## config.mk

```make
export PLATFORM = asap7
export DESIGN_NAME = video_blitter
export DESIGN_NICKNAME = d
export VERILOG_FILES = /design/src/rtl/video_pkg.sv /design/src/rtl/video_blitter_rect_scanner.sv /design/src/rtl/video_blitter.sv
export SDC_FILE = /design/constraint.sdc
export NUM_CORES = 1
export LEC_CHECK = 0
export BUFFER_PORTS_ARGS = -buffer_cell BUFx2_ASAP7_75t_R
export CELL_PAD_IN_SITES_DETAIL_PLACEMENT = 1
export CELL_PAD_IN_SITES_GLOBAL_PLACEMENT = 2
export CORE_MARGIN = 0.75
export CORE_UTILIZATION = 41
export CORNER = WC
export CTS_BUF_LIST = BUFx8_ASAP7_75t_R
export DETAILED_ROUTE_END_ITERATION = 6
export MAX_ROUTING_LAYER = M5
export PLACE_DENSITY_LB_ADDON = 0.1
export SYNTH_ARGS = -nofsm -noshare
export SYNTH_HDL_FRONTEND = slang
export SYNTH_HIERARCHICAL = 1
export SYNTH_MINIMUM_KEEP_SIZE = 0
export SYNTH_SLANG_ARGS = --single-unit
```

## constraint.sdc

```tcl
# times in ps, capacitances in fF
create_clock -name clk -period 2420 [get_ports clk]
set_input_delay 121 -clock clk [delete_from_list [all_inputs] [get_ports clk]]
set_output_delay 121 -clock clk [all_outputs]
set_load 0.5 [all_outputs]
```

## src/rtl/video_pkg.sv

```systemverilog
// video_pkg: shared types and constants for the video blitter.
// Frame is 128x128 words; the control-register window sits at mem_addr[15]=1.
package video_pkg;

  localparam logic [15:0] CR_BASE_ADDR = 16'h8000;
  localparam int          FB_DIM       = 128;

  typedef enum logic [1:0] {
    OP_FILL = 2'd0,
    OP_COPY = 2'd1,
    OP_FLIP = 2'd2,
    OP_RSVD = 2'd3
  } blit_op_t;

  typedef enum logic [2:0] {
    ST_IDLE    = 3'd0,
    ST_FILL    = 3'd1,
    ST_COPY_RD = 3'd2,
    ST_COPY_WR = 3'd3,
    ST_FLIP    = 3'd4,
    ST_DONE    = 3'd5
  } blit_state_t;

  // Clamp a run length so that pos + len never passes the frame edge.
  function automatic logic [7:0] clip_extent(input logic [7:0] len, input logic [6:0] pos);
    logic [7:0] room;
    room = 8'(FB_DIM) - {1'b0, pos};
    return (len < room) ? len : room;
  endfunction

endpackage

```

## src/rtl/video_blitter_rect_scanner.sv

```systemverilog
// rect_scanner: walks a clipped rectangle in row-major order.
// Latches the effective width/height on load, then steps col (then row) on
// every advance and flags the final pixel so the FSM knows when to stop.
module rect_scanner
  import video_pkg::*;
(
  input  logic       clk,
  input  logic       rst,
  input  logic       load,
  input  logic       advance,
  input  logic [7:0] ew_in,
  input  logic [7:0] eh_in,
  output logic [7:0] col,
  output logic [7:0] row,
  output logic       last
);

  logic [7:0] ew;
  logic [7:0] eh;

  // Latch the extent on load, otherwise step column-first through the rectangle.
  always_ff @(posedge clk) begin
    if (rst) begin
      ew  <= 8'd0;
      eh  <= 8'd0;
      col <= 8'd0;
      row <= 8'd0;
    end else if (load) begin
      ew  <= ew_in;
      eh  <= eh_in;
      col <= 8'd0;
      row <= 8'd0;
    end else if (advance) begin
      if (col == ew - 8'd1) begin
        col <= 8'd0;
        row <= row + 8'd1;
      end else begin
        col <= col + 8'd1;
      end
    end
  end

  assign last = (col == ew - 8'd1) && (row == eh - 8'd1);

endmodule

```

## src/rtl/video_blitter.sv

```systemverilog
// video_blitter: turns FILL / COPY / FLIP commands into bus cycles on the
// video unit's memory/control port (clk is the video unit's mem_clk).
// Optional build macro VIDEO_BLITTER_COLORKEY_EN: COPY skips writing any
// source pixel whose low 24 bits equal the command colour.
// Bus outputs are registered from the current state, so each state's bus
// cycle appears one clock after the FSM enters it. The one exception is the
// COPY write: its data (and, with colour keying, its enable) comes straight
// from mem_read, which is only valid in the cycle the write is presented.
module video_blitter
  import video_pkg::*;
#(
  parameter int ADDR_WIDTH = 15,
  parameter int DIM_LOG2   = 7
)(
  input  logic                  clk,
  input  logic                  rst,
  input  logic                  cmd_valid,
  output logic                  cmd_ready,
  input  logic [1:0]            cmd_op,
  input  logic [ADDR_WIDTH-1:0] cmd_dst_base,
  input  logic [ADDR_WIDTH-1:0] cmd_src_base,
  input  logic [DIM_LOG2-1:0]   cmd_x,
  input  logic [DIM_LOG2-1:0]   cmd_y,
  input  logic [DIM_LOG2-1:0]   cmd_sx,
  input  logic [DIM_LOG2-1:0]   cmd_sy,
  input  logic [7:0]            cmd_w,
  input  logic [7:0]            cmd_h,
  input  logic [23:0]           cmd_color,
  output logic                  busy,
  output logic                  done,
  output logic                  mem_en,
  output logic [3:0]            mem_we,
  output logic [ADDR_WIDTH:0]   mem_addr,
  output logic [31:0]           mem_write,
  input  logic [31:0]           mem_read
);

  blit_state_t           state;
  blit_state_t           state_next;
  blit_op_t              op;

  logic [ADDR_WIDTH-1:0] dst_base_q;
  logic [ADDR_WIDTH-1:0] src_base_q;
  logic [DIM_LOG2-1:0]   x_q;
  logic [DIM_LOG2-1:0]   y_q;
  logic [DIM_LOG2-1:0]   sx_q;
  logic [DIM_LOG2-1:0]   sy_q;
  logic [23:0]           color_q;

  logic                  mem_en_q;
  logic [3:0]            mem_we_q;
  logic [31:0]           mem_write_q;
  logic                  copy_wr_q;
  logic                  key_skip;

  logic                  accept;
  logic [7:0]            ew_dst;
  logic [7:0]            eh_dst;
  logic [7:0]            ew_load;
  logic [7:0]            eh_load;
  logic                  rect_empty;

  logic [7:0]            col;
  logic [7:0]            row;
  logic                  last;
  logic [ADDR_WIDTH-1:0] dst_addr;
  logic [ADDR_WIDTH-1:0] src_addr;

  assign op     = blit_op_t'(cmd_op);
  assign accept = cmd_valid && cmd_ready && (state == ST_IDLE);

  // Clip the incoming rectangle against the destination edge, and for COPY also the source edge.
  always_comb begin
    ew_dst  = clip_extent(cmd_w, cmd_x);
    eh_dst  = clip_extent(cmd_h, cmd_y);
    ew_load = ew_dst;
    eh_load = eh_dst;
    if (op == OP_COPY) begin
      ew_load = clip_extent(ew_dst, cmd_sx);
      eh_load = clip_extent(eh_dst, cmd_sy);
    end
    rect_empty = (ew_load == 8'd0) || (eh_load == 8'd0);
  end

  rect_scanner u_scanner (
    .clk     (clk),
    .rst     (rst),
    .load    (accept),
    .advance ((state == ST_FILL) || (state == ST_COPY_WR)),
    .ew_in   (ew_load),
    .eh_in   (eh_load),
    .col     (col),
    .row     (row),
    .last    (last)
  );

  // Clipping keeps x+col and y+row inside the frame, so the offset is {y+row, x+col}; the base add wraps.
  assign dst_addr = dst_base_q
                  + (((ADDR_WIDTH'(y_q) + ADDR_WIDTH'(row)) << DIM_LOG2)
                     + ADDR_WIDTH'(x_q) + ADDR_WIDTH'(col));
  assign src_addr = src_base_q
                  + (((ADDR_WIDTH'(sy_q) + ADDR_WIDTH'(row)) << DIM_LOG2)
                     + ADDR_WIDTH'(sx_q) + ADDR_WIDTH'(col));

  // Capture the command fields on the accept cycle.
  always_ff @(posedge clk) begin
    if (rst) begin
      dst_base_q <= '0;
      src_base_q <= '0;
      x_q        <= '0;
      y_q        <= '0;
      sx_q       <= '0;
      sy_q       <= '0;
      color_q    <= 24'd0;
    end else if (accept) begin
      dst_base_q <= cmd_dst_base;
      src_base_q <= cmd_src_base;
      x_q        <= cmd_x;
      y_q        <= cmd_y;
      sx_q       <= cmd_sx;
      sy_q       <= cmd_sy;
      color_q    <= cmd_color;
    end
  end

  // Next-state selection: empty rectangles and the reserved op go straight to DONE.
  always_comb begin
    state_next = state;
    case (state)
      ST_IDLE: begin
        if (accept) begin
          case (op)
            OP_FILL: state_next = rect_empty ? ST_DONE : ST_FILL;
            OP_COPY: state_next = rect_empty ? ST_DONE : ST_COPY_RD;
            OP_FLIP: state_next = ST_FLIP;
            default: state_next = ST_DONE;
          endcase
        end
      end
      ST_FILL:    state_next = last ? ST_DONE : ST_FILL;
      ST_COPY_RD: state_next = ST_COPY_WR;
      ST_COPY_WR: state_next = last ? ST_DONE : ST_COPY_RD;
      ST_FLIP:    state_next = ST_DONE;
      ST_DONE:    state_next = ST_IDLE;
      default:    state_next = ST_IDLE;
    endcase
  end

  // State register; reset abandons any command in flight.
  always_ff @(posedge clk) begin
    if (rst) begin
      state <= ST_IDLE;
    end else begin
      state <= state_next;
    end
  end

  // Register the bus cycle and handshake outputs for the state the FSM is in now.
  always_ff @(posedge clk) begin
    if (rst) begin
      mem_en_q    <= 1'b0;
      mem_we_q    <= 4'h0;
      mem_addr    <= '0;
      mem_write_q <= 32'd0;
      copy_wr_q   <= 1'b0;
      busy        <= 1'b0;
      done        <= 1'b0;
      cmd_ready   <= 1'b1;
    end else begin
      mem_en_q  <= 1'b0;
      mem_we_q  <= 4'h0;
      copy_wr_q <= 1'b0;
      done      <= (state == ST_DONE);
      busy      <= (state_next != ST_IDLE);
      cmd_ready <= (state_next == ST_IDLE);
      case (state)
        ST_FILL: begin
          mem_en_q    <= 1'b1;
          mem_we_q    <= 4'hF;
          mem_addr    <= {1'b0, dst_addr};
          mem_write_q <= {8'd0, color_q};
        end
        ST_COPY_RD: begin
          mem_en_q <= 1'b1;
          mem_addr <= {1'b0, src_addr};
        end
        ST_COPY_WR: begin
          mem_en_q  <= 1'b1;
          mem_we_q  <= 4'hF;
          mem_addr  <= {1'b0, dst_addr};
          copy_wr_q <= 1'b1;
        end
        ST_FLIP: begin
          mem_en_q    <= 1'b1;
          mem_we_q    <= 4'hF;
          mem_addr    <= CR_BASE_ADDR;
          mem_write_q <= 32'(dst_base_q);
        end
        default: begin
        end
      endcase
    end
  end

`ifdef VIDEO_BLITTER_COLORKEY_EN
  assign key_skip = copy_wr_q && (mem_read[23:0] == color_q);
`else
  assign key_skip = 1'b0;
`endif

  assign mem_en    = mem_en_q && !key_skip;
  assign mem_we    = key_skip ? 4'h0 : mem_we_q;
  assign mem_write = copy_wr_q ? mem_read : mem_write_q;

endmodule
```

### Word level (Yosys, flattened, before mapping)

Index checks and enable logic that the tools add are counted.

* output and inout bits: 56
* flip-flop bits (word level): 174

* $lt $le $gt $ge: 4
* equal/unequal tests: 9
* reductions and logical operators: 18
* add/sub/neg operators: 16
* multiplexer cells: 20

Operators with widths (count)
* $pmux W32 S2: 1
* $mux W8: 7
* $pmux W16 S3: 1
* $lt A8 B8 Y1: 4
* $mux W32: 1
* $sub A8 B7 Y8 const A: 4
* $add A15 B15 Y15: 2
* $add A15 B7 Y15: 2
* $add A15 B8 Y15: 2
* $add A7 B8 Y8: 2
* $add A8 B1 Y8 const B: 2
* $eq A8 B8 Y1: 2
* $logic_not A8 Y1: 2
* $sub A8 B1 Y8 const B: 2
* $mux W3: 5
* $pmux W3 S5: 1
* $pmux W3 S3: 1
* $eq A3 B2 Y1 const B: 2
* $eq A3 B3 Y1 const B: 2
* $logic_not A3 Y1: 2
* $reduce_bool A3 Y1: 2
* $mux W4: 1
* $reduce_or A2 Y1: 2
* $reduce_or A4 Y1: 1
* other kinds (10): 14

### Longest topological paths before layout

Gate-level depths: netlist of run 1.

* depth in word-level cells: 13
* gate-level depth with buffers: 23
* gate-level depth less buffers: 23

### By module

The synthesis of run 1 kept the hierarchy.

By module, submodules not included
* video_blitter: cells each 1206, area each 144.255 µm², times used 1
* rect_scanner: cells each 236, area each 29.933 µm², times used 1

### Worst setup path after synthesis of run 1

No wires, ideal clock.

* kind: flip-flop to flip-flop
* start point: register u_scanner.col[1]
* end point: register mem_addr[14]
* slack: 1394.1 ps
* arrival time: 996.0 ps
* cell stages (with the launch flop): 23
* period minus slack after synthesis: 1025.9 ps
* required time: 2390.1 ps
* setup time: 29.9 ps
* path through: DFFHQNx1 > INVx1 > FAx1 > INVx1 > NAND2x1 > FAx1 > FAx1 > INVx1 > FAx1 > MAJx2 > INVx1 > MAJx2 > FAx1 > OA21x2 > OA22x2 > OA22x2 > MAJx2 > FAx1 > MAJx2 > AO22x1 > XNOR2x2 > OA22x2 > AOI21x1

* longest elaborated chain between the ends: 3

Ends and longest elaborated chain
* start, declared: RTL line video_blitter_rect_scanner.sv:13 `output logic [7:0] col,`
* start signal, assigned: RTL line video_blitter_rect_scanner.sv:38 `col <= col + 8'd1;`
* $add A15 B8 Y15 (on tied branches): RTL line video_blitter.sv:103, video_blitter.sv:100
* $add A15 B15 Y15 (on tied branches): RTL line video_blitter.sv:102, video_blitter.sv:99
* $pmux W16 S3 (*): RTL line video_blitter.sv:176 `case (state)`
* end signal, assigned: RTL line video_blitter.sv:180 `mem_addr <= {1'b0, dst_addr};`
* end signal, assigned: RTL line video_blitter.sv:185 `mem_addr <= {1'b0, src_addr};`
* end signal, assigned: RTL line video_blitter.sv:190 `mem_addr <= {1'b0, dst_addr};`
* end, declared: RTL line video_blitter.sv:33 `output logic [ADDR_WIDTH:0] mem_addr,`

Every way passes the cells marked *; elsewhere a longest branch is shown, timed or not.
A chain may end at the register's enable or synchronous reset.

### Final worst setup path of run 1

* start point: register u_scanner.col[1]
* end point: register mem_addr[13]

The elaborated chain is that of the path after synthesis.

==> results of run 1 <==
-- cell families after synthesis --
kind of cell | after synthesis | share of synthesized area
xor gates and xnor gates | 79 | 0.0728
buffers and inverters | 336 | 0.113
AOI/OAI and AO/OA | 374 | 0.255
DFF | 163 | 0.273
adders and majority gates | 55 | 0.0586
and+or+nand+nor | 435 | 0.227
-- worst max-delay path: stages (launching register included) --
cell	delay, ps
DFFHQNx1_ASAP7_75t_R	96
INVx1_ASAP7_75t_R	51
FAx1_ASAP7_75t_R	103
INVx1_ASAP7_75t_R	31
NAND2x1_ASAP7_75t_R	22
FAx1_ASAP7_75t_R	45
FAx1_ASAP7_75t_R	42
INVx1_ASAP7_75t_R	29
FAx1_ASAP7_75t_R	40
MAJx2_ASAP7_75t_R	54
INVx1_ASAP7_75t_R	17
MAJx2_ASAP7_75t_R	38
FAx1_ASAP7_75t_R	53
OA21x2_ASAP7_75t_R	58
OA22x2_ASAP7_75t_R	39
OA22x2_ASAP7_75t_R	46
MAJx2_ASAP7_75t_R	50
FAx1_ASAP7_75t_R	47
INVx1_ASAP7_75t_R	34
FAx1_ASAP7_75t_R	40
XNOR2x2_ASAP7_75t_R	63
AO32x1_ASAP7_75t_R	46
OA21x2_ASAP7_75t_R	37
-- power by group through the flow --
stage	Sequential (mW)	Clock [mW]	Combinational [mW]
after floorplan	0.0985	0	0.118
after global placement	0.102	0	0.126
after detailed placement	0.102	0	0.127
after CTS	0.0993	0.0513	0.127
after global routing	0.100	0.0531	0.135
final	0.0990	0.0504	0.128
-- layer usage --
layer	vias to the layer above	track usage	part of all wire
M7	-	-	0
M6	0	-	0
M5	0	0.0185	0.020
M4	109	0.0231	0.055
M3	425	0.205	0.49
M2	6780	0.237	0.43
M1	4823	-	-
-- flip-flops by register name (all words and copies together), names as in the netlist, 8 cells and up --
name	count
color_q	24
mem_write_q	24
mem_addr	16
dst_base_q	15
src_base_q	15
u_scanner/col	8
u_scanner/eh	8
u_scanner/ew	8
u_scanner/row	8
-- per-stage QoR --
| step | util | power (mW) |
|---|---|---|
| finish | 0.445 | 0.277 |
| global route | 0.445 | 0.288 |
| CTS | 0.443 | 0.278 |
| detailed placement | 0.429 | 0.229 |
| global placement | 0.429 | 0.228 |
| floorplan | - | 0.216 |
-- layout by cell type (no fill, tap or decap), drive strengths merged, types with 7 or more instances in the layout --
cell and count:
BUF 217, INV 188, DFFHQN 163, NAND2 141, OA211 106, OA21 71
AO21 70, AND2 63, XNOR2 60, OR2 58, NOR2 58, FA 41
OR3 38, OAI21 33, AND3 33, XOR2 19, OAI22 16, OR4 15
MAJ 14, AND4 13, AO221 12, AOI211 10, AOI21 9, AOI22 9
OA222 8, AO32 7
-- path summary, 6_finish.rpt --
path / startpoint / end / slack, ps / depth (start not counted)
worst max-delay path: u_scanner/col[1]$_SDFFE_PP0P_ / mem_addr[13]$_SDFFE_PP0P_ / 1333 / 22
worst min-delay path: cmd_color[22] / color_q[22]$_SDFFE_PP0P_ / 71 / 2
worst max register to register: u_scanner/col[1]$_SDFFE_PP0P_ / mem_addr[13]$_SDFFE_PP0P_ / 1333 / 22
worst min register to register: mem_addr[14]$_SDFFE_PP0P_ / mem_addr[14]$_SDFFE_PP0P_ / 101 / 2
-- layout make-up --
class	instances	area, um^2	area share
tap	152	4.43	0.0236
inverter	179	7.96	0.0424
clock buffer	17	2.97	0.0158
timing repair buffer	200	15.2	0.0811
clock inverter	15	2.93	0.0156
multi-input combinational	943	107	0.569
sequential	163	47.5	0.253
==> flow_summary.yaml, run 1 <==
outcome:
  status: "completed"
synthesis:
  ys_seq_elements: 163
  syn_nets: 1618
  synthDistinctLibCells: 46
  post_synth_inst_count: 1442
  syn_area_per_cell_um2: 0.121
  syn_area_um2: 174
  yosys_warnings: 33
  yosys.cell_count.top_type: "INVx1_ASAP7_75t_R"
  synthDominantCellAreaShare: 0.273
  ys.flop_type: "DFFHQNx1_ASAP7_75t_R"
  asyncSetResetFlopFracSynth: 0
  ys_seq_area_frac: 0.273
  synth_commonest_cells: "177 x INVx1_ASAP7_75t_R, 163 x DFFHQNx1_ASAP7_75t_R, 148 x BUFx2_ASAP7_75t_R, 140 x NAND2x1_ASAP7_75t_R, 106 x OA211x2_ASAP7_75t_R"
  yosysTopAreaCell: "DFFHQNx1_ASAP7_75t_R"
  ys_top_cells_by_area: "DFFHQNx1_ASAP7_75t_R 27%, OA211x2_ASAP7_75t_R 7.1%, NAND2x1_ASAP7_75t_R 7.0%"
timing:
  max_slew.worst_pin.slew_ps: 272
  fin_crit_sh: 0.449
  setup_total_negative_slack_ps: 0
  fin_skew_ps: 8.06
  final_max_slew_viol_count: 0
  hold_ws_ps: 71.4
  post-route-worst-setup-slack_ps: 1333
  fmax_ghz: 0.920
  final_critical_path_time_including_i_o_delays_and_setup_ps: 1087
  finalSetupViolations: 0
  rsz_0062_raised_after_global_routing: "false"
  hold_viol: 0
  max-slew-margin-rel: 0.150
pwr:
  part_of_the_total_power_dissipated_in_the_clock_network: 0.182
  power-per-cell-area_nw_per_um2: 1470
  power_switching_share: 0.361
  cellInternalPower_mw: 0.175
  power.ir.vdd_worst_mv: 0.519
  p_leak_nw: 2260
  power.share.combinational: 0.460
  net-switching-power_mw: 0.0999
  power_frac_seq: 0.357
layout:
  num-fill-cells: 2811
  layout.nets: 1680
  layout-drive-gt1-share: 0.434
  n_antenna_cell: 0
  postLayoutCellArea_um2: 188
  flow.area_growth_from_synthesis_pct: 7.91
  fin_cells: 1669
detailed_routing:
  routedWlPerCell_um: 2.40
  drt_pass1_iterations: 4
  drtIter0Drc: 274
  m3RoutedLength_mm: 1.96
  dr_total_vias: 12100
  route.detailed.drc: 0
  m4_length_um: 222
  drt-m2-wl_mm: 1.74
  post_drt_via_cell_ratio: 7.27
  antenna_violating_nets_post_route: 0
  totalWireLength_mm: 4.01
place:
  placement.setup.worst_slack_ps: 1335
  port_buffers: 190
  dp_cells: 1635
  placedInstanceArea_um2: 181
  place.detailed.hpwl_mm: 3.16
  place_congestion: 0.611
clocking:
  cts_buffer_depth: 2
  cts_made_buffers: 17
  clk-insertion-delay-late_ps: 97
  cts.sink_count: 163
  ctsHoldBuffers: 0
  cts.root.buffer_cell: "BUFx8_ASAP7_75t_R"
  worst_setup_hold_path_clk_slew_ps: 32
  cts_post_setup_buffers_inserted: 0
  tritoncts: "built"
  cts_repair_resize_count: 0
  ctsHtreeMaxLevel: 4
floorplanning:
  fp.dieW_um: 22.1
  fp.coreArea_um2: 422
  chipHeight_um: 22.1
  rows: 76
  ios: 191
  start_util: 0.413
  design.die.area_um2: 489
grt:
  grt_max_degree: 89
  grt_first_pass_wirelength_mm: 6.17
  grt_overflow_total: 0
  grt_usage: 0.130
  grt_pass1_vias: 11700
worst_setup_path:
  worstPathArrival_ps: 1177
  crit_path_end_kind: "register"
  crit_type: "register to register"
  worst_ep_required_time_ps: 2510
  crit_path_start_kind: "register"
  path_max_fanout: 5
job:
  maxCapViolations: 0
min_path:
  worstHoldPathType: "primary input to register"
Note: power is estimated with default switching activity, not from simulation.
==> inputs of run 2 (changes only) <==
Settings changed: CORE_UTILIZATION 41 to 35.
Clock period 2420 ps to 940 ps, I/O delays scaled along.
==> flow_summary.yaml, run 2 (synthesis gave the netlist of run 1 again) <==
timing:
  final_max_slew_viol_count: 0
  hold_ws_ps: 8.09
  rsz_0062_raised_after_global_routing: "true"
  max-slew-margin-rel: 0.168
  fin_crit_sh: 1.08
  post-route-worst-setup-slack_ps: -78.2
  finalSetupViolations: 4
  final_critical_path_time_including_i_o_delays_and_setup_ps: 1018
  fmax_ghz: 0.982
  max_slew.worst_pin.slew_ps: 266
  hold_viol: 0
  setup_total_negative_slack_ps: -218
  fin_skew_ps: 7.15
clocking:
  cts.root.buffer_cell: "BUFx8_ASAP7_75t_R"
  cts_made_buffers: 17
  cts.sink_count: 163
  cts_buffer_depth: 2
  tritoncts: "built"
  ctsHtreeMaxLevel: 4
  clk-insertion-delay-late_ps: 95
  worst_setup_hold_path_clk_slew_ps: 26
layout:
  flow.area_growth_from_synthesis_pct: 11.2
  most_frequent_cells_in_the_layout: "296 x BUFx2_ASAP7_75t_R, 172 x INVx1_ASAP7_75t_R, 163 x DFFHQNx1_ASAP7_75t_R, 140 x NAND2x1_ASAP7_75t_R, 106 x OA211x2_ASAP7_75t_R"
  num-fill-cells: 3141
  final_common_cell: "BUFx2_ASAP7_75t_R"
  postLayoutCellArea_um2: 194
  layout-drive-gt1-share: 0.471
  fin_cells: 1781
  n_antenna_cell: 0
  layout_top_registers: "color_q (24), mem_write_q (24), mem_addr (16)"
  layout.nets: 1782
  final_core_utilization: 0.392
worst_setup_path:
  worst_ep_required_time_ps: 1007
  path_max_fanout: 4
  worstPathArrival_ps: 1086
  crit_path_start_kind: "register"
  ff2ff_path_depth: 23
  crit_path_end_kind: "register"
  crit_type: "register to register"
place:
  port_buffers: 190
  dp_cells: 1708
  place.detailed.hpwl_mm: 3.39
  place_congestion: 0.598
  placement.setup.worst_slack_ps: -84.9
  placedInstanceArea_um2: 186
pwr:
  power.ir.vdd_worst_mv: 1.39
  power-per-cell-area_nw_per_um2: 3680
  p_leak_nw: 2380
  power.total_mw: 0.714
floorplanning:
  start_util: 0.353
  fp.coreArea_um2: 494
  ios: 191
  rows: 82
  fp.dieW_um: 23.8
  design.die.area_um2: 567
  chipHeight_um: 23.8
detailed_routing:
  m3RoutedLength_mm: 2.09
  antenna_violating_nets_post_route: 0
  drt_pass1_iterations: 4
  drt-m2-wl_mm: 1.86
  drtIter0Drc: 294
  dr_total_vias: 12600
  route.detailed.drc: 0
  routedWlPerCell_um: 2.39
  m4_length_um: 199
  post_drt_via_cell_ratio: 7.07
  totalWireLength_mm: 4.26
outcome:
  violated_checks: "setup timing"
  status: "finished with violations"
grt:
  grt_pass1_vias: 12300
  grt_max_degree: 80
  grt_first_pass_wirelength_mm: 6.59
  grt_usage: 0.121
  grt_overflow_total: 0
job:
  maxCapViolations: 0
min_path:
  worstHoldPathType: "primary input to register"
  hold_path_depth: 3
run 2: report_power, final:
group	leakage [nW]	switching (mW)	total, mW	internal (mW)
clock network	79.0	0.0622	0.121	0.0583
registers	438	0.0285	0.254	0.225
logic	1860	0.161	0.339	0.176
total	2380	0.252	0.714	0.460
run 2: per-layer routing:
| metal | part of all wire | global-route usage | up-vias |
|---|---|---|---|
| M7 | 0 | - | - |
| M6 | 0 | - | 0 |
| M5 | 0.027 | 0.0219 | 0 |
| M4 | 0.047 | 0.0205 | 108 |
| M3 | 0.49 | 0.191 | 412 |
| M2 | 0.44 | 0.215 | 7044 |
| M1 | - | - | 5026 |
run 2: area by class of cell:
class	count	area [um^2]	area share
clock buffers	19	3.32	0.0172
clock inverters	11	0.991	0.00512
inverters	179	8.00	0.0413
multi-input cells	943	107	0.552
flip-flops and latches	163	47.5	0.245
well taps	164	4.78	0.0247
repair buffers	302	22.2	0.115
run 2: path summary, 6_finish.rpt:
path                                       from                            to  slack (ps)
setup / recovery  u_scanner/col[1]$_SDFFE_PP0P_     mem_addr[14]$_SDFFE_PP0P_         -78
hold / removal                        cmd_op[1]           state[2]$_SDFF_PP0_           8
hold reg to reg        color_q[23]$_SDFFE_PP0P_  mem_write_q[23]$_SDFFE_PP0P_         104
setup reg to reg  u_scanner/col[1]$_SDFFE_PP0P_     mem_addr[14]$_SDFFE_PP0P_         -78
run 2: what timing repair did:
action / CTS / global route
endpoints found under the hold margin: 33 / 1
hold buffers: 33 / 1
gates cloned: 0 / 0
pin swaps: 4 / 2
setup buffers: 5 / 4
endpoints found under the setup margin: 4 / 4
resized for setup: 1 / 1
run 2: critical path, cell delays in order (launching register included):
cell	delay, ps
DFFHQNx1_ASAP7_75t_R	87
INVx2_ASAP7_75t_R	31
FAx1_ASAP7_75t_R	78
INVx1_ASAP7_75t_R	27
NAND2x1_ASAP7_75t_R	28
FAx1_ASAP7_75t_R	39
FAx1_ASAP7_75t_R	45
INVx1_ASAP7_75t_R	29
FAx1_ASAP7_75t_R	35
INVx1_ASAP7_75t_R	27
FAx1_ASAP7_75t_R	34
INVx1_ASAP7_75t_R	27
FAx1_ASAP7_75t_R	57
FAx1_ASAP7_75t_R	65
MAJx2_ASAP7_75t_R	58
AOI22x1_ASAP7_75t_R	36
OA21x2_ASAP7_75t_R	43
OA21x2_ASAP7_75t_R	31
OAI22x1_ASAP7_75t_R	23
MAJx2_ASAP7_75t_R	48
MAJx2_ASAP7_75t_R	43
XNOR2x2_ASAP7_75t_R	40
OA22x2_ASAP7_75t_R	39
AOI21x1_ASAP7_75t_R	17
==> inputs of run 3 (changes only) <==
Clock period 940 ps to 870 ps, I/O delays scaled along.
==> flow_summary.yaml, run 3 (synthesis gave the netlist of run 1 again) <==
worst_setup_path:
  crit_path_end_kind: "register"
  crit_path_start_kind: "register"
  ff2ff_path_depth: 23
  reg2reg_setup_slack_ps: -147
  regToRegEndpoint: "mem_addr[14]$_SDFFE_PP0P_"
  worstPathArrival_ps: 1085
  rr_startpoint: "u_scanner/col[1]$_SDFFE_PP0P_"
  crit_type: "register to register"
  path_max_fanout: 4
  worst_ep_required_time_ps: 939
place:
  placedInstanceArea_um2: 190
  place.detailed.hpwl_mm: 3.42
  place_congestion: 0.608
  dp_cells: 1750
  port_buffers: 190
layout:
  n_antenna_cell: 0
  flow.area_growth_from_synthesis_pct: 13.1
  final_common_cell: "BUFx2_ASAP7_75t_R"
  layout_top_registers: "color_q (24), mem_write_q (24), mem_addr (16)"
  most_frequent_cells_in_the_layout: "324 x BUFx2_ASAP7_75t_R, 172 x INVx1_ASAP7_75t_R, 163 x DFFHQNx1_ASAP7_75t_R, 140 x NAND2x1_ASAP7_75t_R, 106 x OA211x2_ASAP7_75t_R"
  layout-drive-gt1-share: 0.484
  final_core_utilization: 0.399
  fin_cells: 1822
  postLayoutCellArea_um2: 197
  layout.nets: 1821
clocking:
  worst_setup_hold_path_clk_slew_ps: 27
  clk-insertion-delay-late_ps: 95
  ctsHtreeMaxLevel: 4
  cts.sink_count: 163
  cts_made_buffers: 17
  cts_buffer_depth: 2
  cts.root.buffer_cell: "BUFx8_ASAP7_75t_R"
  tritoncts: "built"
min_path:
  worst_hold_startpoint: "cmd_sy[6]"
  worst_hold_path.endpoint: "sy_q[6]$_SDFFE_PP0P_"
  worstHoldPathType: "primary input to register"
  hold_path_depth: 2
timing:
  max-slew-margin-rel: 0.0780
  finalSetupViolations: 5
  final_max_slew_viol_count: 0
  final_critical_path_time_including_i_o_delays_and_setup_ps: 1017
  hold_viol: 0
  fin_crit_sh: 1.17
  fin_skew_ps: 6.44
  rsz_0062_raised_after_global_routing: "true"
  fmax_ghz: 0.983
  post-route-worst-setup-slack_ps: -147
  hold_ws_ps: 10.5
  max_slew.worst_pin.slew_ps: 295
floorplanning:
  ios: 191
  rows: 82
  fp.coreArea_um2: 494
  chipHeight_um: 23.8
  fp.dieW_um: 23.8
  design.die.area_um2: 567
  start_util: 0.353
outcome:
  violated_checks: "setup timing"
  status: "finished with violations"
detailed_routing:
  totalWireLength_mm: 4.28
  antenna_violating_nets_post_route: 0
  post_drt_via_cell_ratio: 7.02
  routedWlPerCell_um: 2.35
  drt_pass1_iterations: 4
  drtIter0Drc: 247
  route.detailed.drc: 0
  dr_total_vias: 12800
grt:
  grt_first_pass_wirelength_mm: 6.58
  grt_pass1_vias: 12300
  grt_max_degree: 78
  grt_overflow_total: 0
  grt_usage: 0.120
pwr:
  power.ir.vdd_worst_mv: 1.41
  power-per-cell-area_nw_per_um2: 3930
  p_leak_nw: 2440
job:
  maxCapViolations: 0
==> run 3: metal layers <==
| metal | global-route usage | vias up | wire length [um] |
|---|---|---|---|
| M7 | - | - | 0 |
| M6 | - | 0 | 0 |
| M4 | 0.0190 | 110 | 219 |
| M2 | 0.219 | 7152 | 1890 |
| M1 | - | 5106 | - |
| M3 | 0.187 | 423 | 2050 |
| M5 | 0.0224 | 0 | 117 |
==> run 3: worst max-delay path, stage by stage, from the launching register on <==
cell                  delay [ps]
DFFHQNx1_ASAP7_75t_R          88
INVx2_ASAP7_75t_R             31
FAx1_ASAP7_75t_R              76
INVx1_ASAP7_75t_R             28
NAND2x1_ASAP7_75t_R           29
FAx1_ASAP7_75t_R              39
FAx1_ASAP7_75t_R              50
INVx1_ASAP7_75t_R             30
FAx1_ASAP7_75t_R              36
INVx1_ASAP7_75t_R             28
FAx1_ASAP7_75t_R              34
INVx1_ASAP7_75t_R             27
FAx1_ASAP7_75t_R              62
FAx1_ASAP7_75t_R              60
MAJx2_ASAP7_75t_R             57
AOI22x1_ASAP7_75t_R           36
OA21x2_ASAP7_75t_R            42
OA21x2_ASAP7_75t_R            31
OAI22x1_ASAP7_75t_R           22
MAJx2_ASAP7_75t_R             47
MAJx2_ASAP7_75t_R             43
XNOR2x2_ASAP7_75t_R           39
OA22x2_ASAP7_75t_R            39
AOI21x1_ASAP7_75t_R           17
==> run 3: cell type report <==
type                            count  area (um^2)
Clock buffer                       17         2.97
Clock inverter                     15         1.34
Fill cell                        3165          297
Inverter                          179         8.00
Multi-Input combinational cell    943          107
Sequential cell                   163         47.5
Tap cell                          164         4.78
Timing Repair Buffer              341         25.4
==> run 3: where the power goes <==
part	internal, mW	total [mW]	switching [mW]
combinational	0.194	0.371	0.176
sequential	0.243	0.273	0.0296
clock	0.0588	0.130	0.0706
==> run 3: worst max path at each step <==
| stage | start | end | slack, ps |
|---|---|---|---|
| after floorplan | u_scanner/col[1]$_SDFFE_PP0P_ | mem_addr[14]$_SDFFE_PP0P_ | -140 |
| after global placement | u_scanner/col[1]$_SDFFE_PP0P_ | mem_addr[14]$_SDFFE_PP0P_ | -145 |
| after detailed placement | u_scanner/col[1]$_SDFFE_PP0P_ | mem_addr[14]$_SDFFE_PP0P_ | -159 |
| after CTS | u_scanner/col[1]$_SDFFE_PP0P_ | mem_addr[14]$_SDFFE_PP0P_ | -160 |
| after global routing | u_scanner/col[1]$_SDFFE_PP0P_ | mem_addr[14]$_SDFFE_PP0P_ | -204 |
| final | u_scanner/col[1]$_SDFFE_PP0P_ | mem_addr[14]$_SDFFE_PP0P_ | -147 |
==> run 3: metrics by stage <==
| stage | power [mW] | setup slack (ps) | setup TNS [ps] |
|---|---|---|---|
| after floorplan | 0.598 | -140 | -443 |
| after global placement | 0.649 | -145 | -509 |
| after detailed placement | 0.651 | -159 | -594 |
| after CTS | 0.781 | -160 | -574 |
| after global routing | 0.807 | -204 | -852 |
| final | 0.774 | -147 | -531 |
==> run 3: repair_timing <==
action	in CTS	in global routing
hold buffers	35	1
gates resized for setup	2	0
pin swaps	9	9
setup buffers	3	3
setup endpoints to repair	5	7
hold endpoints to repair	35	1
